File: config.mk
export PLATFORM = ihp-sg13g2
export DESIGN_NAME = runway_occupancy_ctrl
export DESIGN_NICKNAME = d
export VERILOG_FILES = /design/src/rtl/runway_occupancy_ctrl.sv
export SDC_FILE = /design/constraint.sdc
export NUM_CORES = 1
export LEC_CHECK = 0
export ABC_CLOCK_PERIOD_IN_PS = 1500
export BUFFER_PORTS_ARGS = -buffer_cell sg13g2_buf_4
export CORE_AREA = 20 20 134 137
export DETAILED_ROUTE_END_ITERATION = 7
export DIE_AREA = 0 0 154 157
export GPL_ROUTABILITY_DRIVEN = 0
export PLACE_DENSITY = 0.77
export SYNTH_ARGS = -nofsm -noshare
export SYNTH_HDL_FRONTEND = slang
export SYNTH_SLANG_ARGS = --single-unit
export TNS_END_PERCENT = 100
File: constraint.sdc
create_clock -name clk -period 1.5 [get_ports clk]
set_input_delay 0.3 -clock clk [delete_from_list [all_inputs] [get_ports clk]]
set_output_delay 0.3 -clock clk [all_outputs]
set_load 0.01 [all_outputs]
File: src/rtl/runway_occupancy_ctrl.sv
// Runway occupancy tracker: per-runway OCC/CLEAR timers with an in-order
// hold FIFO that retries grants aimed at runways that are still in use.
module runway_occupancy_ctrl #(
    parameter int DWELL = 8,
    parameter int CLEAR = 2
) (
    input  logic       clk,
    input  logic       rst,
    input  logic       en,
    input  logic [3:0] signal,
    input  logic [1:0] d,
    output logic [3:0] busy,
    output logic [3:0] vacate,
    output logic [7:0] occ_dir,
    output logic [2:0] hold_count,
    output logic       conflict,
    output logic       overflow
);

    typedef enum logic [1:0] {
        ST_IDLE  = 2'd0,
        ST_OCC   = 2'd1,
        ST_CLEAR = 2'd2
    } rwy_state_t;

    localparam logic [3:0] DWELL_LOAD = 4'(DWELL - 1);
    localparam logic [3:0] CLEAR_LOAD = 4'(CLEAR - 1);

    rwy_state_t state_reg [4];
    logic [3:0] cnt_reg   [4];
    logic [3:0] busy_reg;
    logic [3:0] vacate_reg;
    logic [7:0] occ_dir_reg;

    // Hold FIFO entries are {direction, runway index}
    logic [3:0] fifo_mem [4];
    logic [1:0] wr_ptr_reg;
    logic [1:0] rd_ptr_reg;
    logic [2:0] count_reg;
    logic       conflict_reg;
    logic       overflow_reg;

    logic       onehot;
    logic [1:0] new_idx;
    logic [1:0] head_idx;
    logic [1:0] head_dir;
    logic [3:0] eligible;
    logic       pop;
    logic       new_ok;
    logic       new_direct;
    logic       need_park;
    logic       push;
    logic       ovf_next;
    logic [3:0] start;
    logic [1:0] start_dir [4];

    // A runway in its vacate cycle is not yet offered to new traffic
    generate
        for (genvar gi = 0; gi < 4; gi++) begin : g_elig
            assign eligible[gi] = (state_reg[gi] == ST_IDLE) && !vacate_reg[gi];
        end
    endgenerate

    always_comb begin
        onehot   = (signal != 4'd0) && ((signal & (signal - 4'd1)) == 4'd0);
        new_idx  = 2'd0;
        for (int i = 0; i < 4; i++) begin
            if (signal[i]) new_idx = 2'(i);
        end
        head_idx   = fifo_mem[rd_ptr_reg][1:0];
        head_dir   = fifo_mem[rd_ptr_reg][3:2];
        pop        = (count_reg != 3'd0) && eligible[head_idx];
        new_ok     = en && onehot;
        new_direct = new_ok && eligible[new_idx] && !(pop && (head_idx == new_idx));
        need_park  = new_ok && !new_direct;
        push       = need_park && ((count_reg != 3'd4) || pop);
        ovf_next   = need_park && (count_reg == 3'd4) && !pop;
    end

    generate
        for (genvar gi = 0; gi < 4; gi++) begin : g_start
            assign start[gi]     = (pop && (head_idx == 2'(gi))) ||
                                   (new_direct && (new_idx == 2'(gi)));
            assign start_dir[gi] = (pop && (head_idx == 2'(gi))) ? head_dir : d;
        end
    endgenerate

    generate
        for (genvar gi = 0; gi < 4; gi++) begin : g_rwy
            always_ff @(posedge clk) begin
                if (rst) begin
                    state_reg[gi]            <= ST_IDLE;
                    cnt_reg[gi]              <= 4'd0;
                    busy_reg[gi]             <= 1'b0;
                    vacate_reg[gi]           <= 1'b0;
                    occ_dir_reg[2*gi+1:2*gi] <= 2'd0;
                end else begin
                    vacate_reg[gi] <= 1'b0;
                    case (state_reg[gi])
                        ST_IDLE: begin
                            if (start[gi]) begin
                                state_reg[gi]            <= ST_OCC;
                                cnt_reg[gi]              <= DWELL_LOAD;
                                busy_reg[gi]             <= 1'b1;
                                occ_dir_reg[2*gi+1:2*gi] <= start_dir[gi];
                            end
                        end
                        ST_OCC: begin
                            if (cnt_reg[gi] == 4'd0) begin
                                state_reg[gi] <= ST_CLEAR;
                                cnt_reg[gi]   <= CLEAR_LOAD;
                            end else begin
                                cnt_reg[gi] <= cnt_reg[gi] - 4'd1;
                            end
                        end
                        ST_CLEAR: begin
                            if (cnt_reg[gi] == 4'd0) begin
                                state_reg[gi]  <= ST_IDLE;
                                busy_reg[gi]   <= 1'b0;
                                vacate_reg[gi] <= 1'b1;
                            end else begin
                                cnt_reg[gi] <= cnt_reg[gi] - 4'd1;
                            end
                        end
                        default: begin
                            state_reg[gi] <= ST_IDLE;
                            busy_reg[gi]  <= 1'b0;
                        end
                    endcase
                end
            end
        end
    endgenerate

    always_ff @(posedge clk) begin
        if (push) begin
            fifo_mem[wr_ptr_reg] <= {d, new_idx};
        end
    end

    always_ff @(posedge clk) begin
        if (rst) begin
            wr_ptr_reg   <= 2'd0;
            rd_ptr_reg   <= 2'd0;
            count_reg    <= 3'd0;
            conflict_reg <= 1'b0;
            overflow_reg <= 1'b0;
        end else begin
            conflict_reg <= en && !onehot;
            overflow_reg <= ovf_next;
            if (push) wr_ptr_reg <= wr_ptr_reg + 2'd1;
            if (pop)  rd_ptr_reg <= rd_ptr_reg + 2'd1;
            case ({push, pop})
                2'b10:   count_reg <= count_reg + 3'd1;
                2'b01:   count_reg <= count_reg - 3'd1;
                default: count_reg <= count_reg;
            endcase
        end
    end

    assign busy       = busy_reg;
    assign vacate     = vacate_reg;
    assign occ_dir    = occ_dir_reg;
    assign hold_count = count_reg;
    assign conflict   = conflict_reg;
    assign overflow   = overflow_reg;

endmodule

---- Yosys cells after proc, flatten, opt, wreduce, memory -nomap -nowiden ----
Memories as Yosys holds them, arrays and structs flattened. A register that Yosys moved wholly into a read port is not among the register bits.
Cells that the tools add are included.
cells by class
  add/subtract/negate cells ............... 9
  magnitude comparators ................... 2
  eq/ne operators ......................... 27
  multiplexer cells ....................... 146
  bitwise operators ....................... 37
  reduce and logical (&&, ||, !) cells .... 62
operators with widths
  cell                   count
  $mux W1                99
  $mux W4                16
  $mux W2                24
  $or A1 B1 Y1           32
  $logic_and A1 B1 Y1    23
  $logic_not A4 Y1       5
  $sub A4 B1 Y4 const B  5
  $eq A2 B2 Y1 const B   9
  $ne A2 B2 Y1 const B   8
  $eq A2 B1 Y1 const B   7
  $logic_not A2 Y1       6
  $pmux W1 S3            4
  $reduce_and A3 Y1      4
  $reduce_or A3 Y1       4
  $logic_not A1 Y1       8
  $reduce_and A2 Y1      4
  $lt A2 B3 Y1 const B   2
  $pmux W3 S2            1
  $logic_or A1 B1 Y1     5
  $add A2 B1 Y2 const B  2
  $and A4 B4 Y4          1
  $bmux W1 S2            2
  $not A1 Y1             4
  $reduce_bool A4 Y1     1
  other kinds (7)        7
storage, ports and cells
  bits in registers ....................... 25
  bits in writable memories ............... 40
  input port bits ......................... 9
  output and inout port bits .............. 21
  logic and storage cells ................. 303
  memories ................................ 3
memories
  name       depth  width  rd ports  clocked after memory_dff  wr ports  line  source
  cnt_reg    4      4      4         0                         4         30    logic [3:0] cnt_reg [4];
  fifo_mem   4      4      1         1                         1         36    logic [3:0] fifo_mem [4];
  state_reg  4      2      4         0                         4         29    rwy_state_t state_reg [4];

---- Depth between registers and ports, before layout ----
Gate-level depths: netlist (run 1).
An unclocked memory read counts as a cell.
  word-level depth ........................ 19
  gate-level depth with buffers ........... 10
  mapped depth without buffers ............ 6

---- Worst setup path before layout (run 1) ----
Ideal clock, no wire load.
  path kind ............................... reg2reg
  start point ............................. register with a tool-made name
  end point ............................... memory fifo_mem[0][1]
  library setup time ...................... 0.122 ns
  data arrival time ....................... 1.558 ns
  required time ........................... 1.378 ns
  slack ................................... -0.180 ns
  stages on the path, launching flop included .. 10
  buffers on the path ..................... 3
  period minus slack after synthesis ...... 1.680 ns
  cells stage by stage .................... dfrbpq_1 > buf_16 > mux4_1 > buf_8 > mux4_1 > nand3_1 > and3_1 > buf_4 > o21ai_1 > mux2_1
RTL lines
  what              line
  end: declaration  36

==> results of run 1 <==
-- metrics by stage --
step                      TNS, ns  instances
after global placement     -0.537        539
after CTS                   -1.45        579
after global routing        -7.50        586
final                       -3.32        586
after detailed placement    -3.08        539
after floorplan             -2.37        476
-- power by group through the flow --
stage / Sequential, mW / Combinational, mW / Clock (mW)
after floorplan: 3.28 / 1.56 / 0
after global placement: 3.34 / 2.09 / 0
after detailed placement: 3.36 / 2.16 / 0
after CTS: 3.33 / 2.33 / 1.39
after global routing: 3.38 / 2.82 / 1.47
final: 3.34 / 2.60 / 1.36
-- metal layers --
| metal | global-route usage (%) | vias to the layer above | share of wire [%] |
|---|---|---|---|
| Metal4 | 0.175 | 4 | 7.7 |
| Metal3 | 10.2 | 148 | 37 |
| Metal2 | 21.1 | 1494 | 55 |
| Metal5 | 0 | - | 0.33 |
| Metal1 | - | 1789 | - |
-- layout make-up --
cell class	count	area [um2]
tie cells	67	486
repair buffers	117	1200
flip-flops and latches	67	3280
multi-input cells	291	3300
inverters	14	76.2
clock inverters	13	70.8
fillers	616	4090
clock buffers	17	392
-- cell usage in the layout, fill, tap and decap left out, drive strengths merged --
cell type	instances
nor3	25
and3	4
o21ai	24
mux4	5
nor4	13
or2	5
nor2b	13
a22oi	6
nor2	28
dfrbpq	67
nand2	26
a21o	9
nand3	22
xor2	4
tiehi	67
xnor2	5
or3	5
mux2	19
and4	3
inv	27
a21oi	44
buf	134
nand4	2
and2	6
nand3b	2
nand2b	9
a221oi	9
or4	3
-- worst paths after layout --
| check | to | slack (ns) | depth (start not counted) |
|---|---|---|---|
| setup / recovery | fifo_mem[2][0]$_DFFE_PP_ | -0.13 | 9 |
| hold / removal | conflict$_SDFF_PP0_ | 0.15 | 2 |
| setup reg to reg | fifo_mem[2][0]$_DFFE_PP_ | -0.13 | 9 |
| hold reg to reg | busy[2]$_SDFFE_PP0P_ | 0.32 | 2 |
-- critical path: stages (launching register included) --
cell	delay, ns
sg13g2_dfrbpq_2	0.21
sg13g2_mux4_1	0.29
sg13g2_buf_2	0.12
sg13g2_nand2b_1	0.10
sg13g2_a22oi_1	0.14
sg13g2_buf_2	0.13
sg13g2_and3_2	0.18
sg13g2_o21ai_1	0.10
sg13g2_buf_2	0.10
sg13g2_mux2_1	0.13
-- cell families after synthesis --
family | count (synthesis)
AND/OR/NAND/NOR | 166
AO/OA/AOI/OAI | 92
flip-flops | 67
buffers and inverters | 51
multiplexers | 24
XOR/XNOR | 9
other | 1
-- timing repair --
| action | CTS | global route |
|---|---|---|
| setup buffers | 10 | 8 |
| endpoints found under the hold margin | 0 | 0 |
| setup endpoints to repair | 51 | 54 |
| pin swaps | 11 | 17 |
| resized for setup | 16 | 25 |
==> summary.md, run 1 <==
| Metric | Value |
|---|---|
| Placement-stage worst setup slack | `-0.158 ns` |
| Clock transition time at the flip-flop clock pins of the worst setup and hold paths | `0.03 ns` |
| Hold crit path type | `primary input to register` |
| Number of warning messages in the yosys log | `1` |
| Type of destination of the critical path | `register` |
| Net load switching power | `2.11 mW` |
| Metal4 WL | `1020 um` |
| Initial antenna violation count | `0` |
| Vias after detailed routing | `3435` |
| Hold Crit Start | `en` |
| Worst hold slack | `0.149 ns` |
| Switching share of power | `28.9%` |
| Die extent in x | `154 um` |
| Multiplexer fraction of the synthesized cell area | `7.80%` |
| Final critical delay including setup and external delays | `1.63 ns` |
| Achievable Freq | `615 MHz` |
| Final setup skew | `0.00602 ns` |
| Register bit total from synthesis | `67` |
| Global-route wire length before repair | `20400 um` |
| Total GRT Usage | `7.50%` |
| Per-cell routed wire length | `22.5 um` |
| Violated checks | `fanout limit, setup timing` |
| Fraction of the mapped netlist area in compound gates | `13.9%` |
| Post-DR vias/cell | `5.86` |
| Remaining Overflow, GRT | `0` |
| Number of sinks handled by clock tree synthesis | `67` |
| Simple-Gate Fraction of Synth Area | `22.1%` |
| Final net count | `584` |
| Pins over their fanout limit | `1` |
| Pin count of the biggest net entering global routing | `17` |
| Count of distinct cell types in the synthesized netlist | `35` |
| Final Hold Vio Count | `0` |
| Post-synthesis xor/xnor area fraction | `1.90%` |
| ANT nets after route | `0` |
| Fraction of power consumed by the clock network | `18.6%` |
| Max-cap check violation count | `0` |
| Clock latency on the worst-skew pair | `0.33 ns` |
| Post-layout power | `7.30 mW` |
| Combinational family with the most area after synthesis | `simple AND/OR/NAND/NOR gates` |
| DRC violations left | `0` |
| Area of placed instances | `0.00796 mm2` |
| Ranking of synthesized cells by area | `sg13g2_dfrbpq_1 (48%), sg13g2_a21oi_1 (5.2%), sg13g2_mux2_1 (5.0%)` |
| List of most frequent post-synthesis cells | `sg13g2_dfrbpq_1 (67), sg13g2_a21oi_1 (39), sg13g2_buf_1 (26), sg13g2_nor2_1 (26)` |
| First-pass detailed-route iteration total | `4` |
| Fin crit share | `108%` |
| Sequential fraction of the synthesis area | `47.8%` |
| Cell at the root of the clock tree | `sg13g2_buf_4` |
| Start-to-end type of the worst setup path | `register to register` |
| Combinational fraction of design power | `35.7%` |
| Hpwl dp | `9620 um` |
| Maximum vdd drop | `8170 uV` |
| Unrepaired setup endpoints after global routing | `true` |
| Outcome | `finished with violations` |
| Internal power contribution | `5.19 mW` |
| Starting utilization of the core area | `53.2%` |
| Core area | `0.0129 mm2` |
| Sequential Power Share | `45.7%` |
| Clock buffer depth | `2` |
| Maximum fanout along the worst path | `4` |
| Fraction of the core area covered by cells at the end of the flow | `68.3%` |
| Max Transition Viols Final | `0` |
| Via count of the first global-routing pass | `3294` |
| Number of CTS-inserted buffers | `17` |
| H-Tree Level Count | `4` |
| Number of buffer cells added on primary ports | `29` |
| Diode insertion count for antenna repair | `0` |
| Remaining max-slew budget at the tightest pin | `82.4%` |
| Ratio of cells with drive above 1 in the final layout | `18.6%` |
| Primary FF master, synth | `sg13g2_dfrbpq_1` |
| # hold bufs at CTS | `0` |
| Worst Tran Pin Value | `0.440 ns` |
| Number of I/O pins | `30` |
| Total standard cell area after synthesis | `0.00686 mm2` |
| CP Data Arrival Time | `1.84 ns` |
| Most frequent cell after synthesis | `sg13g2_dfrbpq_1` |
| Die height | `157 um` |
| Smallest setup slack after layout | `-0.127 ns` |
| Total wire length after detailed routing | `13200 um` |
| Cell type with the largest total area after synthesis | `sg13g2_dfrbpq_1` |
| Detailed router's first-iteration violation count | `252` |
| Data required time of the worst path | `1.71 ns` |
| Synth top area share | `47.8%` |
| Area Overhead vs Synth | `28.4%` |
| Power per cell area | `828 mW/mm2` |
| Syn Area/Cell | `16.7 um2` |
| Final instance area | `0.00881 mm2` |
| Row Count | `30` |
| Synthesized netlist cell count | `410` |
| P_leak | `310 nW` |
| Die footprint | `0.0242 mm2` |
| Metal3 Wirelength | `4830 um` |
| Final setup violation count | `51` |
| Well tap count | `0` |
| Clock tree from TritonCTS | `built` |
| Metal2 wire length | `7290 um` |
| Critical Path Start Type | `register` |
Power figures use the tool's default switching activity.
==> run 2: changes to the inputs <==
SETUP_SLACK_MARGIN = 0.1   (was unset)
==> summary.md, run 2 (same netlist as run 1, synthesis figures left out) <==
| Metric | Value |
|---|---|
| Outcome | `finished with violations (unchanged)` |
| Violated checks | `fanout limit, setup timing (unchanged)` |
| Ratio of cells with drive above 1 in the final layout | `18.7% (was 18.6%)` |
| Die footprint | `0.0242 mm2 (unchanged)` |
| Starting utilization of the core area | `53.2% (unchanged)` |
| Internal power contribution | `5.19 mW (about the same)` |
| Most used cells in the layout excluding fill and tap cells | `sg13g2_tiehi (67), sg13g2_dfrbpq_1 (66), sg13g2_buf_1 (56) (was sg13g2_tiehi (67), sg13g2_dfrbpq_1 (66), sg13g2_buf_1 (65))` |
| # hold bufs at CTS | `0 (unchanged)` |
| Per-cell routed wire length | `22.5 um (about the same)` |
| Number of I/O pins | `30 (unchanged)` |
| Row Count | `30 (unchanged)` |
| Clock transition time at the flip-flop clock pins of the worst setup and hold paths | `0.04 ns (was 0.03 ns)` |
| Kind of cell adding the most delay to the critical path | `multiplexers (unchanged)` |
| Fraction of power consumed by the clock network | `18.8% (was 18.6%)` |
| Well tap count | `0 (unchanged)` |
| Worst Tran Pin Value | `0.435 ns (was 0.440 ns)` |
| Remaining Overflow, GRT | `0 (unchanged)` |
| Final Hold Vio Count | `0 (unchanged)` |
| Smallest setup slack after layout | `-0.119 ns (was -0.127 ns)` |
| Number of buffer cells added on primary ports | `29 (unchanged)` |
| Data required time of the worst path | `1.72 ns (was 1.71 ns)` |
| Delay of the slowest cell on the worst path | `0.28 ns (was 0.29 ns)` |
| Library cell contributing the largest single delay on the critical path | `sg13g2_mux4_1 (unchanged)` |
| Max-cap check violation count | `0 (unchanged)` |
| Sequential Power Share | `45.8% (was 45.7%)` |
| Total wire length after detailed routing | `13000 um (was 13200 um)` |
| First-pass detailed-route iteration total | `4 (unchanged)` |
| Hold crit path type | `primary input to register (unchanged)` |
| Net load switching power | `2.08 mW (was 2.11 mW)` |
| Final critical delay including setup and external delays | `1.62 ns (was 1.63 ns)` |
| Critical Path Start Type | `register (unchanged)` |
| Die height | `157 um (unchanged)` |
| Post-DR vias/cell | `5.96 (was 5.86)` |
| Total GRT Usage | `7.60% (was 7.50%)` |
| Metal3 Wirelength | `5080 um (was 4830 um)` |
| Cell at the root of the clock tree | `sg13g2_buf_4 (unchanged)` |
| Combinational fraction of design power | `35.4% (was 35.7%)` |
| Filler instances | `629 (was 616)` |
| Hpwl dp | `9690 um (was 9620 um)` |
| Final net count | `576 (was 584)` |
| Critical path, cell by cell | `mux4_1 > buf_2 > nand2b_1 > a22oi_1 > buf_1 > nand3_1 > a21oi_2 > mux2_1 (was mux4_1 > buf_2 > nand2b_1 > a22oi_1 > buf_2 > and3_2 > o21ai_1 > buf_2 > mux2_1)` |
| Achievable Freq | `618 MHz (was 615 MHz)` |
| Initial antenna violation count | `0 (unchanged)` |
| Metal2 wire length | `7040 um (was 7290 um)` |
| Maximum vdd drop | `16500 uV (was 8170 uV)` |
| CP Data Arrival Time | `1.84 ns (about the same)` |
| Final setup violation count | `53 (was 51)` |
| Via count of the first global-routing pass | `3320 (was 3294)` |
| Placement-stage worst setup slack | `-0.150 ns (was -0.158 ns)` |
| Remaining max-slew budget at the tightest pin | `82.7% (was 82.4%)` |
| Max Transition Viols Final | `0 (unchanged)` |
| Clock buffer depth | `2 (unchanged)` |
| Core area | `0.0129 mm2 (unchanged)` |
| Most common cell after layout, fill and taps aside | `sg13g2_tiehi (unchanged)` |
| Power per cell area | `832 mW/mm2 (was 828 mW/mm2)` |
| Vias after detailed routing | `3444 (was 3435)` |
| Pins over their fanout limit | `1 (unchanged)` |
| Switching share of power | `28.6% (was 28.9%)` |
| H-Tree Level Count | `4 (unchanged)` |
| Worst path bufs/invs | `2 (was 3)` |
| Number of CTS-inserted buffers | `17 (unchanged)` |
| Diode insertion count for antenna repair | `0 (unchanged)` |
| Clock latency on the worst-skew pair | `0.34 ns (was 0.33 ns)` |
| Global-route wire length before repair | `20500 um (was 20400 um)` |
| Fin crit share | `108% (about the same)` |
| Start-to-end type of the worst setup path | `register to register (unchanged)` |
| Worst hold slack | `0.132 ns (was 0.149 ns)` |
| Die extent in x | `154 um (unchanged)` |
| Unrepaired setup endpoints after global routing | `true (unchanged)` |
| Type of destination of the critical path | `register (unchanged)` |
| Metal4 WL | `894 um (was 1020 um)` |
| ANT nets after route | `0 (unchanged)` |
| Final setup skew | `0.00910 ns (was 0.00602 ns)` |
| Clock tree from TritonCTS | `built (unchanged)` |
| Area Overhead vs Synth | `27.3% (was 28.4%)` |
| P_leak | `316 nW (was 310 nW)` |
| Detailed router's first-iteration violation count | `176 (was 252)` |
| Number of sinks handled by clock tree synthesis | `67 (unchanged)` |
| Pin count of the biggest net entering global routing | `17 (unchanged)` |
| Maximum fanout along the worst path | `4 (unchanged)` |
| DRC violations left | `0 (unchanged)` |
-- run 2: cell types whose count changed in the layout (fill, tap and decap cells not counted), moves of 2 or more --
cell	change
sg13g2_a21oi_1	+2
sg13g2_a21oi_2	-2
sg13g2_buf_1	-9
sg13g2_buf_2	+2
-- run 2: path summary, 6_finish.rpt --
path / from / endpoint / slack, ns / depth (start not counted)
min reg2reg: busy[2]$_SDFFE_PP0P_ / busy[2]$_SDFFE_PP0P_ / 0.31 / 2
max: register / fifo_mem[3][2]$_DFFE_PP_ / -0.12 / 8
max reg2reg: register / fifo_mem[3][2]$_DFFE_PP_ / -0.12 / 8
min: rst / wr_ptr_reg[0]$_SDFFE_PP0P_ / 0.13 / 2
-- run 2: cell type report --
class                   count  area (um2)  share of cell area, %
multi-input cells         291        3290                   37.7
clock inverters            13        70.8                  0.810
flip-flops and latches     67        3280                   37.6
inverters                  14        76.2                  0.872
repair buffers            109        1140                   13.0
clock buffers              17         392                   4.49
tie cells                  67         486                   5.56
-- run 2: repair_timing --
action,CTS,global route
resized for setup,29,8
setup buffers,12,3
pin swaps,13,6
endpoints found under the setup margin,56,56
-- run 2: metrics by stage --
| step | utilization (%) | cell area, um2 | instances | TNS, ns | total power, mW |
|---|---|---|---|---|---|
| finish | 67.7 | 8740 | 578 | -3.96 | 7.27 |
| global placement | 61.4 | 7930 | 533 | -1.18 | 5.43 |
| detailed placement | 61.4 | 7930 | 533 | -3.44 | 5.51 |
| CTS | 67.0 | 8650 | 575 | -2.24 | 7.17 |
| floorplan | - | 7360 | 476 | -2.40 | 4.86 |
| global route | 67.7 | 8740 | 578 | -7.75 | 7.62 |
-- run 2: layer usage --
metal,GRT usage (%),vias up,share of wire (%)
Metal3,10.7,160,39
Metal4,0.389,0,6.9
Metal2,20.7,1516,54
Metal5,0,-,0
Metal1,-,1768,-
-- run 2: power groups by stage --
stage	Combinational, mW	Clock [mW]	Sequential [mW]
4_1_cts	2.44	1.39	3.33
2_1_floorplan	1.57	0	3.28
5_1_grt	2.79	1.47	3.37
6_report	2.57	1.37	3.33
3_3_place_gp	2.09	0	3.34
3_5_place_dp	2.15	0	3.36
-- run 2: worst reg2reg max path, stage by stage, from the launching register on --
cell and delay [ns]:
sg13g2_dfrbpq_2 0.21, sg13g2_mux4_1 0.28, sg13g2_buf_2 0.12, sg13g2_nand2b_1 0.11, sg13g2_a22oi_1 0.18, sg13g2_buf_1 0.11
sg13g2_nand3_1 0.12, sg13g2_a21oi_2 0.17, sg13g2_mux2_1 0.21
